## config.mk

```make
export PLATFORM = ihp-sg13g2
export DESIGN_NAME = stream_mux_rr_flat
export DESIGN_NICKNAME = d
export VERILOG_FILES = /design/src/rtl/stream_mux_rr_pkg.sv /design/src/rtl/stream_mux_rr_if.sv /design/src/rtl/stream_mux_rr_arbiter.sv /design/src/rtl/stream_mux_rr.sv /design/src/flat_wrapper.sv
export SDC_FILE = /design/constraint.sdc
export NUM_CORES = 1
export LEC_CHECK = 0
export CAP_MARGIN = 20
export CORE_ASPECT_RATIO = 0.9
export CORE_MARGIN = 20
export CORE_UTILIZATION = 63
export CTS_CLUSTER_DIAMETER = 150
export DETAILED_ROUTE_END_ITERATION = 10
export DONT_BUFFER_PORTS = 1
export PLACE_DENSITY = 0.81
export SLEW_MARGIN = 30
export SYNTH_ARGS = -nofsm -noshare
export SYNTH_HDL_FRONTEND = slang
export SYNTH_SLANG_ARGS = --single-unit
```

## constraint.sdc

```tcl
create_clock -name clk -period 2.5 [get_ports clk]
set_input_delay 0.625 -clock clk [delete_from_list [all_inputs] [get_ports clk]]
set_output_delay 0.625 -clock clk [all_outputs]
set_load 0.02 [all_outputs]
```

## src/rtl/stream_mux_rr_pkg.sv

```systemverilog
// stream_mux_pkg: shared definitions for the stream_mux_rr slice.
//   MODE_RR / MODE_FIXED : values of prio_mode
//   lock_state_t         : packet-lock FSM state encoding
//   sel_w()              : source-index width, max(1, $clog2(n))
package stream_mux_pkg;

  localparam logic MODE_RR    = 1'b0;
  localparam logic MODE_FIXED = 1'b1;

  typedef enum logic {
    UNLOCKED = 1'b0,
    LOCKED   = 1'b1
  } lock_state_t;

  function automatic int sel_w(input int n);
    return (n <= 2) ? 1 : $clog2(n);
  endfunction

endpackage

```

## src/rtl/stream_mux_rr_if.sv

```systemverilog
// stream_mux_rr_if: N producer streams in, one consumer stream out.
//   prio_mode             : 0 round-robin, 1 fixed priority
//   in_valid/in_data/in_last/in_ready : per-channel producer handshake
//   out_valid/out_data/out_last/out_src/out_ready : consumer handshake
//   dbg_state/dbg_rr_ptr/dbg_lock_ch  : internal state visibility
//
// Handshake: a beat moves when valid && ready are both high at a rising
// clock edge. valid never depends on ready; ready may depend on valid.
// Once raised, the producer side is free to change valid/data each
// cycle (the mux re-arbitrates every cycle it can load).
//
// Modports: master = the environment (producers + consumer),
//           slave  = the multiplexer.
interface stream_mux_rr_if
  import stream_mux_pkg::*;
#(
  parameter int WIDTH = 32,
  parameter int N_IN  = 4,
  parameter int SEL_W = sel_w(N_IN)
) ();

  logic                  prio_mode;
  logic [N_IN-1:0]       in_valid;
  logic [N_IN*WIDTH-1:0] in_data;
  logic [N_IN-1:0]       in_last;
  logic [N_IN-1:0]       in_ready;
  logic                  out_valid;
  logic [WIDTH-1:0]      out_data;
  logic                  out_last;
  logic [SEL_W-1:0]      out_src;
  logic                  out_ready;
  lock_state_t           dbg_state;
  logic [SEL_W-1:0]      dbg_rr_ptr;
  logic [SEL_W-1:0]      dbg_lock_ch;

  modport master (
    output prio_mode, in_valid, in_data, in_last, out_ready,
    input  in_ready, out_valid, out_data, out_last, out_src,
           dbg_state, dbg_rr_ptr, dbg_lock_ch
  );

  modport slave (
    input  prio_mode, in_valid, in_data, in_last, out_ready,
    output in_ready, out_valid, out_data, out_last, out_src,
           dbg_state, dbg_rr_ptr, dbg_lock_ch
  );

endinterface

```

## src/rtl/stream_mux_rr_arbiter.sv

```systemverilog
// rr_arbiter: combinational request arbiter.
//   req        : per-channel requests
//   ptr        : first index searched in round-robin mode
//   fixed      : 1 = lowest requesting index wins, ptr ignored
//   gnt_onehot : one-hot grant (all zero when nothing requests)
//   gnt_idx    : binary grant index (0 when nothing requests)
//   any        : at least one request present
module rr_arbiter #(
  parameter int N_IN  = 4,
  parameter int SEL_W = 2
) (
  input  logic [N_IN-1:0]  req,
  input  logic [SEL_W-1:0] ptr,
  input  logic             fixed,
  output logic [N_IN-1:0]  gnt_onehot,
  output logic [SEL_W-1:0] gnt_idx,
  output logic             any
);

  int idx;

  // Walk the channels starting at ptr (or 0 in fixed mode), wrapping at
  // N_IN; the first requester found owns the grant.
  always_comb begin
    gnt_idx = '0;
    any     = 1'b0;
    idx     = 0;
    for (int k = 0; k < N_IN; k++) begin
      idx = fixed ? k : (int'(ptr) + k) % N_IN;
      if (!any && req[idx]) begin
        any     = 1'b1;
        gnt_idx = SEL_W'(idx);
      end
    end
  end

  always_comb begin
    gnt_onehot = '0;
    for (int i = 0; i < N_IN; i++) begin
      gnt_onehot[i] = any && (gnt_idx == SEL_W'(i));
    end
  end

endmodule

```

## src/rtl/stream_mux_rr.sv

```systemverilog
// stream_mux_rr: N:1 stream multiplexer with round-robin / fixed-priority
// arbitration, multi-beat packet lock and a single registered output stage.
//   clk, rst_n : clock, asynchronous active-low reset
//   bus        : stream_mux_rr_if.slave (producer inputs, consumer output,
//                debug view of lock FSM, rr_ptr and lock_ch)
module stream_mux_rr
  import stream_mux_pkg::*;
#(
  parameter int WIDTH = 32,
  parameter int N_IN  = 4
) (
  input  logic            clk,
  input  logic            rst_n,
  stream_mux_rr_if.slave  bus
);

  localparam int SEL_W = sel_w(N_IN);

  lock_state_t      state;
  logic [SEL_W-1:0] rr_ptr;
  logic [SEL_W-1:0] lock_ch;
  logic [SEL_W-1:0] gnt_idx;
  logic [SEL_W-1:0] sel;
  logic [N_IN-1:0]  arb_gnt;
  logic [N_IN-1:0]  ready;
  logic             arb_any;
  logic             load;
  logic             accept;
  logic             sel_last;
  logic [WIDTH-1:0] sel_data;

  function automatic logic [SEL_W-1:0] next_ptr(input logic [SEL_W-1:0] g);
    return (int'(g) == N_IN - 1) ? '0 : g + SEL_W'(1);
  endfunction

  rr_arbiter #(
    .N_IN  (N_IN),
    .SEL_W (SEL_W)
  ) u_arb (
    .req        (bus.in_valid),
    .ptr        (rr_ptr),
    .fixed      (bus.prio_mode == MODE_FIXED),
    .gnt_onehot (arb_gnt),
    .gnt_idx    (gnt_idx),
    .any        (arb_any)
  );

  // The output register can take a beat when empty or draining this cycle,
  // which gives pass-through with no bubble under continuous out_ready.
  // While locked the arbiter result is ignored and lock_ch is offered
  // ready regardless of its valid. rst_n gates ready so nothing appears
  // accepted while reset is held.
  always_comb begin
    load  = !bus.out_valid || bus.out_ready;
    sel   = (state == LOCKED) ? lock_ch : gnt_idx;
    ready = '0;
    if (rst_n && load) begin
      if (state == LOCKED) begin
        for (int i = 0; i < N_IN; i++) ready[i] = (lock_ch == SEL_W'(i));
      end else begin
        ready = arb_gnt;
      end
    end
    accept   = |(ready & bus.in_valid);
    sel_data = bus.in_data[int'(sel)*WIDTH +: WIDTH];
    sel_last = bus.in_last[sel];
  end

  assign bus.in_ready    = ready;
  assign bus.dbg_state   = state;
  assign bus.dbg_rr_ptr  = rr_ptr;
  assign bus.dbg_lock_ch = lock_ch;

  // Output register, rr_ptr and lock FSM. In LOCKED the pointer is only
  // moved by the closing beat, so a long packet does not skew fairness.
  always_ff @(posedge clk or negedge rst_n) begin
    if (!rst_n) begin
      bus.out_valid <= 1'b0;
      bus.out_data  <= '0;
      bus.out_last  <= 1'b0;
      bus.out_src   <= '0;
      rr_ptr        <= '0;
      lock_ch       <= '0;
      state         <= UNLOCKED;
    end else begin
      if (accept) begin
        bus.out_valid <= 1'b1;
        bus.out_data  <= sel_data;
        bus.out_last  <= sel_last;
        bus.out_src   <= sel;
        if (state == UNLOCKED) begin
          if (!sel_last) begin
            state   <= LOCKED;
            lock_ch <= sel;
          end
          if (bus.prio_mode == MODE_RR) rr_ptr <= next_ptr(sel);
        end else if (sel_last) begin
          state <= UNLOCKED;
          if (bus.prio_mode == MODE_RR) rr_ptr <= next_ptr(lock_ch);
        end
      end else if (bus.out_ready) begin
        bus.out_valid <= 1'b0;
      end
    end
  end

endmodule

```

## src/flat_wrapper.sv

```systemverilog
// flat-port wrapper written by rule: the top's interface ports become plain ports
module stream_mux_rr_flat import stream_mux_pkg::*;
#(
  parameter int WIDTH = 32,
  parameter int N_IN  = 4
)
  (clk, rst_n, bus_prio_mode, bus_in_valid, bus_in_data, bus_in_last, bus_out_ready, bus_in_ready, bus_out_valid, bus_out_data, bus_out_last, bus_out_src, bus_dbg_state, bus_dbg_rr_ptr, bus_dbg_lock_ch);
  stream_mux_rr_if #(.WIDTH(WIDTH), .N_IN(N_IN)) bus_i ();
  input  logic clk;
  input  logic rst_n;
  input wire logic [$bits(bus_i.prio_mode)-1:0] bus_prio_mode;
  input wire logic [$bits(bus_i.in_valid)-1:0] bus_in_valid;
  input wire logic [$bits(bus_i.in_data)-1:0] bus_in_data;
  input wire logic [$bits(bus_i.in_last)-1:0] bus_in_last;
  input wire logic [$bits(bus_i.out_ready)-1:0] bus_out_ready;
  output wire logic [$bits(bus_i.in_ready)-1:0] bus_in_ready;
  output wire logic [$bits(bus_i.out_valid)-1:0] bus_out_valid;
  output wire logic [$bits(bus_i.out_data)-1:0] bus_out_data;
  output wire logic [$bits(bus_i.out_last)-1:0] bus_out_last;
  output wire logic [$bits(bus_i.out_src)-1:0] bus_out_src;
  output wire logic [$bits(bus_i.dbg_state)-1:0] bus_dbg_state;
  output wire logic [$bits(bus_i.dbg_rr_ptr)-1:0] bus_dbg_rr_ptr;
  output wire logic [$bits(bus_i.dbg_lock_ch)-1:0] bus_dbg_lock_ch;
  assign bus_i.prio_mode = bus_prio_mode;
  assign bus_i.in_valid = bus_in_valid;
  assign bus_i.in_data = bus_in_data;
  assign bus_i.in_last = bus_in_last;
  assign bus_i.out_ready = bus_out_ready;
  assign bus_in_ready = bus_i.in_ready;
  assign bus_out_valid = bus_i.out_valid;
  assign bus_out_data = bus_i.out_data;
  assign bus_out_last = bus_i.out_last;
  assign bus_out_src = bus_i.out_src;
  assign bus_dbg_state = bus_i.dbg_state;
  assign bus_dbg_rr_ptr = bus_i.dbg_rr_ptr;
  assign bus_dbg_lock_ch = bus_i.dbg_lock_ch;
  stream_mux_rr #(.WIDTH(WIDTH), .N_IN(N_IN)) u_core (.clk(clk), .rst_n(rst_n), .bus(bus_i));
endmodule
```

==> flow_summary.json, run 1 <==
{
  "status": "finished clean",
  "grt_pass1_wl_mm": 17.19,
  "synth_most_common_cell": "dfrbpq_1",
  "slowest_stage": "a21oi_1",
  "drv_fanout": 0,
  "avgSynthCellArea_um2": 22.66,
  "path_delay_family": "compound AO/OA/AOI/OAI gates",
  "fin_util_pct": 71.31,
  "min_to": "u_core.bus.out_src[1]",
  "hold_path_depth": 2,
  "initial_core_util_pct": 68.21,
  "cts_tree": "done",
  "reg2reg_from": "u_core.bus.dbg_rr_ptr[1]",
  "post-route-period-util_pct": 93.30,
  "metal3WireLength_mm": 5.284,
  "via_per_inst": 8.211,
  "routedWlPerCell_um": 49.63,
  "setup_ws_ps": 167.5,
  "wl_metal2_mm": 6.603,
  "row_count": 21,
  "die_area_um2": 16950,
  "synth_common_cells": "41 x dfrbpq_1, 38 x mux2_1, 35 x mux4_1, 11 x a21oi_1",
  "nFillCells": 303,
  "syn-cell-area_um2": 5120,
  "hold_start": "u_core.bus.out_src[1]",
  "clkTransAtPathRegs_ps": 40,
  "dr_wl_metal4_um": 321,
  "end_kind": "output port",
  "antenna_found_initial": 0,
  "ys_seq_area_share_pct": 39.23,
  "fmax_mhz": 428.7,
  "core_um2": 7506,
  "final-hold-violation-count": 0,
  "vias": 2020,
  "worst_path_most_repeated_cell": "a21oi_1",
  "ys_dominant_reg_cell": "dfrbpq_1",
  "slowest_delay_ps": 260,
  "synth.distinct_cells": 26,
  "worst_slew_pin_slew_ps": 289.4,
  "fin_area_um2": 5352,
  "relSlewSlack_pct": 88.46,
  "path_cells": "nand2b_1 -> mux2_1 -> o21ai_1 -> a21oi_1 -> nand3_1 -> a21oi_1",
  "overflow": 0,
  "yosysWarnings": 1,
  "ys_ff_latch": 41,
  "period_needed_ps": 2333,
  "grt_pass1_vias": 2007,
  "clock-sinks": 41,
  "yosysTopAreaCellShare_pct": 39.23,
  "place.gp.congestion": 0.7126,
  "io_pins": 185,
  "drtAntennaViolNets": 0,
  "setup_viol": 0,
  "postCtsResizedCells": 0,
  "dp_slack_ps": 161.0,
  "n_antenna_cell": 0,
  "grt_max_degree": 43,
  "crit_type": "primary input to output port",
  "drc_errors": 0,
  "post-cts-setup-buffers": 0,
  "required_ps": 1880,
  "synth_area_leaders": "dfrbpq_1 39%, mux4_1 26%, mux2_1 13%",
  "nets": 381,
  "root_buffer": "buf_4",
  "clock_path_buffers": 2,
  "layout-drive-gt1-share_pct": 10.57,
  "slew_viol_final": 0,
  "die_w_um": 135.0,
  "synth_top_area_cell": "dfrbpq_1",
  "drv_cap": 0,
  "grtUsageTotal_pct": 9.522,
  "first_iter_violations": 152,
  "routed_wl_mm": 12.21,
  "synthCells": 226,
  "rr_worst_depth": 10,
  "cp.depth": 6,
  "hold_class": "flip-flop to flip-flop",
  "cts_hold_buf": 0,
  "rsz0062_at_grt": "no",
  "cp_max_fo": 9,
  "startpoint_type": "primary input",
  "worst-path-buf-inv": 0,
  "area_growth_pct": 4.536,
  "hpwlAfterDp_mm": 10.52,
  "taps": 0,
  "placedInstanceArea_um2": 5184,
  "die_h_um": 125.5,
  "crit_arrival_ps": 1710,
  "numCtsBuffers": 9,
  "fin_skew_ps": 9.197,
  "first_pass_iters": 4,
  "place.port_buffers": 0,
  "reg2reg_to": "u_core.bus.out_data[9]",
  "worstSkewPairLatency_ps": 230,
  "syn_nets": 366,
  "ff2ff_setup_slack_ps": 380,
  "htree_levels": 3,
  "final.setup.tns_ps": 0
}
registers in the layout, indices dropped and copies added (netlist names):
signal / flops
u_core.bus.dbg_lock_ch: 2
u_core.bus.dbg_rr_ptr: 2
u_core.bus.dbg_state: 1
u_core.bus.out_data: 32
u_core.bus.out_last: 1
u_core.bus.out_src: 2
u_core.bus.out_valid: 1
kinds of logic (layout without fill, tap and decap cells):
family	count (synthesis)	after routing	share of synthesized area, %
multiplexers	73	73	39.51
AND/OR/NAND/NOR	51	51	9.001
flip-flops	41	41	39.23
AO/OA/AOI/OAI	34	34	7.013
buffers and inverters	25	45	4.678
XOR/XNOR	2	2	0.5670
how the worst max path moves through the flow:
stage                                          to  slack, ps                      from
after global routing              bus_in_ready[3]         40  u_core.bus.dbg_rr_ptr[0]
after global placement     u_core.bus.out_data[7]        200             bus_prio_mode
final                             bus_in_ready[3]        170             bus_prio_mode
after detailed placement  u_core.bus.out_data[11]        160             bus_prio_mode
after CTS                         bus_in_ready[3]        180             bus_prio_mode
after floorplan                   bus_in_ready[3]        380             bus_prio_mode
tightest hold or removal path, delay by kind of cell (launching register included):
family | cells | cell delay (ps)
AOI/OAI and AO/OA | 1 | 60
buffers and inverters | 1 | 50
DFF | 1 | 230
per-layer routing:
metal   up-vias  share of wire, %  track usage (%)
Metal4        0               2.6                0
Metal2      976                54            24.65
Metal1      974                 -                -
Metal3       70                43            14.57
Metal5        -                 0                0
area by class of cell:
type                       instances  area (um2)  area share, %
clock buffer                       9       130.6          2.441
sequential                        41        2009          37.53
multi-input combinational        160        2872          53.66
inverter                           9       48.99         0.9153
timing repair buffer              20       254.0          4.746
clock inverter                     7       38.10         0.7119
cell usage in the layout, fill, tap and decap left out, drive strengths merged, types with 2 or more instances in the layout:
cell type / n
dfrbpq: 41
mux2: 38
mux4: 35
buf: 29
inv: 16
a21oi: 11
nor2: 10
nand2: 9
o21ai: 8
a21o: 7
nand2b: 7
nand3b: 6
or2: 5
a22oi: 5
nand3: 5
nor2b: 4
and2: 3
a221oi: 3
nor3: 2
stage by stage:
step | std cells | hold WS (ps)
after floorplan | 226 | 335.8
after global placement | 230 | 362.1
after detailed placement | 230 | 371.2
after CTS | 246 | 384.7
after global routing | 246 | 398.9
final | 246 | 383.5
Power of run 1 is not shown: default switching activity piles up to over one toggle a cycle in this logic, so the estimate is an artifact.
==> inputs of run 2 (changes only) <==
CORE_MARGIN = not set   (was 20)
==> run 2 against run 1 <==
  * Register-to-register slack worse by 40 ps
  * Wire length is 0.31% lower
  * Die area is 7.5% lower
==> flow_summary.json, run 2 (synthesis gave the netlist of run 1 again) <==
{
  "hold_start": "u_core.bus.out_valid",
  "io_pins": 185,
  "reg2reg_to": "u_core.bus.out_data[5]",
  "routed_wl_mm": 12.17,
  "nets": 382,
  "slew_viol_final": 0,
  "period_needed_ps": 2351,
  "min_to": "u_core.bus.out_valid",
  "worst_slew_pin_slew_ps": 277.0,
  "required_ps": 1880,
  "die_h_um": 120.5,
  "startpoint_type": "primary input",
  "htree_levels": 3,
  "drtAntennaViolNets": 0,
  "row_count": 22,
  "fmax_mhz": 425.3,
  "rr_worst_depth": 10,
  "grt_pass1_wl_mm": 17.78,
  "core_um2": 7864,
  "grt_max_degree": 43,
  "overflow": 0,
  "place.port_buffers": 0,
  "final_common_cell": "dfrbpq_1",
  "grt_pass1_vias": 2202,
  "die_area_um2": 15670,
  "drv_cap": 0,
  "first_iter_violations": 201,
  "cp_max_fo": 9,
  "ff2ff_setup_slack_ps": 340,
  "worst_path_most_repeated_cell": "a21oi_1",
  "cts_hold_buf": 0,
  "routedWlPerCell_um": 49.28,
  "via_per_inst": 8.296,
  "end_kind": "output port",
  "clock-sinks": 41,
  "setup_viol": 0,
  "drv_fanout": 0,
  "stdcell_count": 247,
  "crit_arrival_ps": 1730,
  "reg2reg_from": "u_core.bus.dbg_rr_ptr[1]",
  "hold_path_depth": 2,
  "place_inst": 231,
  "final_cell_mix": "41 x dfrbpq_1, 38 x mux2_1, 35 x mux4_1, 16 x inv_1, 13 x buf_1",
  "slowest_delay_ps": 260,
  "hpwlAfterDp_mm": 10.25,
  "hold_class": "flip-flop to flip-flop",
  "relSlewSlack_pct": 88.95,
  "initial_core_util_pct": 65.11,
  "cts_tree": "done",
  "die_w_um": 130.0,
  "post-cts-setup-buffers": 0,
  "path_cells": "nand2b_1 -> mux2_1 -> o21ai_1 -> a21oi_1 -> nand3_1 -> a21oi_1",
  "fin_util_pct": 67.47,
  "n_antenna_cell": 0,
  "status": "finished clean",
  "taps": 0,
  "first_pass_iters": 4,
  "rsz0062_at_grt": "no",
  "holdWs_ps": 390.4,
  "crit_type": "primary input to output port",
  "place.gp.congestion": 0.6425,
  "layout-drive-gt1-share_pct": 8.097,
  "clkTransAtPathRegs_ps": 40,
  "area_growth_pct": 3.615,
  "numCtsBuffers": 9,
  "drc_errors": 0,
  "regMostFlops": "u_core.bus.out_data",
  "antenna_found_initial": 0,
  "vias": 2049,
  "largest_reg_flops": 32,
  "slowest_stage": "a21oi_1",
  "final-hold-violation-count": 0,
  "final.setup.tns_ps": 0,
  "root_buffer": "buf_4",
  "grtUsageTotal_pct": 10.57,
  "fin_skew_ps": 5.895,
  "postCtsResizedCells": 0,
  "clock_path_buffers": 2,
  "post-route-period-util_pct": 94.06,
  "worstSkewPairLatency_ps": 220
}
run 2: how the worst max path moves through the flow:
| stage | end | depth (start not counted) | from | slack, ps |
|---|---|---|---|---|
| after floorplan | bus_in_ready[3] | 6 | bus_prio_mode | 380 |
| after global placement | u_core.bus.out_data[10] | 9 | bus_prio_mode | 200 |
| after detailed placement | u_core.bus.out_data[5] | 9 | bus_prio_mode | 110 |
| after CTS | bus_in_ready[2] | 6 | bus_prio_mode | 180 |
| after global routing | bus_in_ready[2] | 6 | u_core.bus.dbg_rr_ptr[0] | 60 |
| final | bus_in_ready[3] | 6 | bus_prio_mode | 150 |
run 2: through the flow:
step	setup WS (ps)	area, um2
after detailed placement	110.7	5137
after floorplan	384.7	5120
after global placement	199.7	5137
final	148.6	5305
after global routing	61.30	5305
after CTS	177.7	5305
run 2: per-layer routing:
layer | track usage [%] | vias up | wire (um)
Metal1 | - | 972 | -
Metal2 | 27.74 | 1018 | 6462
Metal4 | 0 | 0 | 223
Metal5 | 0 | - | 0
Metal3 | 16.30 | 59 | 5485
run 2: final cells by class:
cell class | instances | area, um2
Clock buffer | 9 | 130.6
Fill cell | 337 | 2558
Inverter | 9 | 48.99
Timing Repair Buffer | 21 | 206.8
Clock inverter | 7 | 38.10
Sequential cell | 41 | 2009
Multi-Input combinational cell | 160 | 2872
run 2: worst max-delay path, delay by kind of cell:
| kind | cells | cell delay [ps] |
|---|---|---|
| mux | 1 | 180 |
| simple gates | 2 | 300 |
| compound gates | 3 | 620 |
Power of run 2 is left out for the same reason.
==> inputs of run 3 (changes only) <==
CORE_ASPECT_RATIO = 1.75   (was 0.9)
==> run 3 against run 2 <==
  * Register-to-register slack better by 150 ps
  * Critical path depth is the same
  * Largest cell class unchanged
  * First-iteration DRC count shrank 8.0%
  * Die area is 1.5% higher
  * Cell count is 2.4% higher
  * Sequential share of layout area fell by 0.41 points
  * Highest routed layer unchanged
  * Design area is 1.1% higher
==> flow_summary.json, run 3 (synthesis gave the netlist of run 1 again) <==
{
  "status": "finished clean",
  "area_growth_pct": 4.748,
  "grt_max_degree": 43,
  "clock-sinks": 41,
  "relSlewSlack_pct": 90.03,
  "die_area_um2": 15910,
  "initial_core_util_pct": 64.56,
  "vias": 2021,
  "path_cells": "nand2b_1 -> mux2_1 -> o21ai_1 -> a21oi_1 -> nand3_1 -> a21oi_1",
  "die_w_um": 103.2,
  "period_needed_ps": 2275,
  "die_h_um": 154.3,
  "ff2ff_setup_slack_ps": 490,
  "fmax_mhz": 439.7,
  "cp_max_fo": 9,
  "taps": 0,
  "crit_arrival_ps": 1650,
  "seq_area_um2": 2009,
  "fin_skew_ps": 6.398,
  "fin_area_um2": 5363,
  "drc_errors": 0,
  "final_cell_mix": "41 x dfrbpq_1, 38 x mux2_1, 35 x mux4_1, 17 x buf_1, 16 x inv_1",
  "row_count": 31,
  "post-cts-setup-buffers": 0,
  "drv_fanout": 0,
  "path_delay_family": "compound AO/OA/AOI/OAI gates",
  "dr_wl_metal4_um": 475,
  "root_buffer": "buf_4",
  "required_ps": 1880,
  "layout-drive-gt1-share_pct": 8.696,
  "slowest_stage": "a21oi_1",
  "place.port_buffers": 0,
  "metal3_usage_pct": 12.58,
  "final.setup.tns_ps": 0,
  "overflow": 0,
  "clock_path_buffers": 2,
  "nets": 388,
  "antenna_found_initial": 0,
  "use_metal4_pct": 0.2155,
  "io_pins": 185,
  "final-hold-violation-count": 0,
  "end_kind": "output port",
  "grtUsagemetal2_pct": 29.28,
  "nFillCells": 355,
  "first_iter_violations": 185,
  "worstSkewPairLatency_ps": 220,
  "cts_tree": "done",
  "worst-path-buf-inv": 0,
  "worst_path_most_repeated_cell": "a21oi_1",
  "routed_wl_mm": 11.51,
  "grtUsageTotal_pct": 9.932,
  "worst_slew_pin_slew_ps": 249.9,
  "via_per_inst": 7.988,
  "regMostFlops": "u_core.bus.out_data",
  "postCtsResizedCells": 0,
  "first_pass_iters": 4,
  "clkTransAtPathRegs_ps": 40,
  "grt_pass1_wl_mm": 16.52,
  "final_common_cell": "dfrbpq_1",
  "placedInstanceArea_um2": 5195,
  "place.gp.congestion": 0.6195,
  "largest_reg_flops": 32,
  "n_antenna_cell": 0,
  "drtAntennaViolNets": 0,
  "routedWlPerCell_um": 45.48,
  "htree_levels": 3,
  "grt-busiest-layer": "Metal2",
  "slowest_delay_ps": 240,
  "multiInputGateArea_um2": 2872,
  "wl_metal2_mm": 6.915,
  "hpwlAfterDp_mm": 9.943,
  "post-route-period-util_pct": 90.98,
  "rsz0062_at_grt": "no",
  "crit_type": "primary input to output port",
  "drv_cap": 0,
  "startpoint_type": "primary input",
  "slew_viol_final": 0,
  "grt_pass1_vias": 1999,
  "cts_hold_buf": 0,
  "setup_viol": 0,
  "metal3WireLength_mm": 4.116,
  "numCtsBuffers": 9,
  "core_um2": 7931,
  "hold_class": "flip-flop to flip-flop"
}
-- run 3: cell count changes in the layout (fill, tap and decap cells not counted) --
cell / before / now
buf_4: 11 / 13
buf_1: 13 / 17
-- run 3: path summary, 6_finish.rpt --
path                                               start                 endpoint  cells after the start
worst max-delay path                       bus_prio_mode          bus_in_ready[3]                      6
worst min-delay path               u_core.bus.out_src[1]    u_core.bus.out_src[1]                      2
worst max register to register  u_core.bus.dbg_rr_ptr[1]  u_core.bus.out_data[12]                     10
worst min register to register     u_core.bus.out_src[1]    u_core.bus.out_src[1]                      2
max in group asynchronous                          rst_n  u_core.bus.out_data[27]                      0
min in group asynchronous                          rst_n  u_core.bus.out_data[17]                      0
-- run 3: routing by layer --
metal / vias to the layer above / share of wire (%)
Metal1: 985 / -
Metal2: 951 / 60
Metal3: 85 / 36
Metal5: - / 0
Metal4: 0 / 4.1
-- run 3: area by class of cell --
cell class / count / share of cell area, %
clock buffers: 9 / 2.436
clock inverters: 7 / 0.7104
inverters: 9 / 0.9134
multi-input cells: 160 / 53.55
flip-flops and latches: 41 / 37.45
repair buffers: 27 / 4.939
-- run 3: worst register-to-register path, delay by kind of cell (launching register included) --
kind	cells	stage delay, ps
flops	1	270
simple gates	1	120
mux	1	190
buf+inv	3	560
compound gates	5	770
-- run 3: per-stage QoR --
stage	hold WS (ps)	utilization (%)	std cells	setup WS [ps]
after floorplan	335.8	-	226	384.7
after global placement	360.1	65.50	237	278.2
after detailed placement	370.3	65.50	237	224.8
after CTS	382.5	67.63	253	223.5
after global routing	401.3	67.63	253	90.82
final	371.2	67.63	253	225.5
Power of run 3 is left out for the same reason.
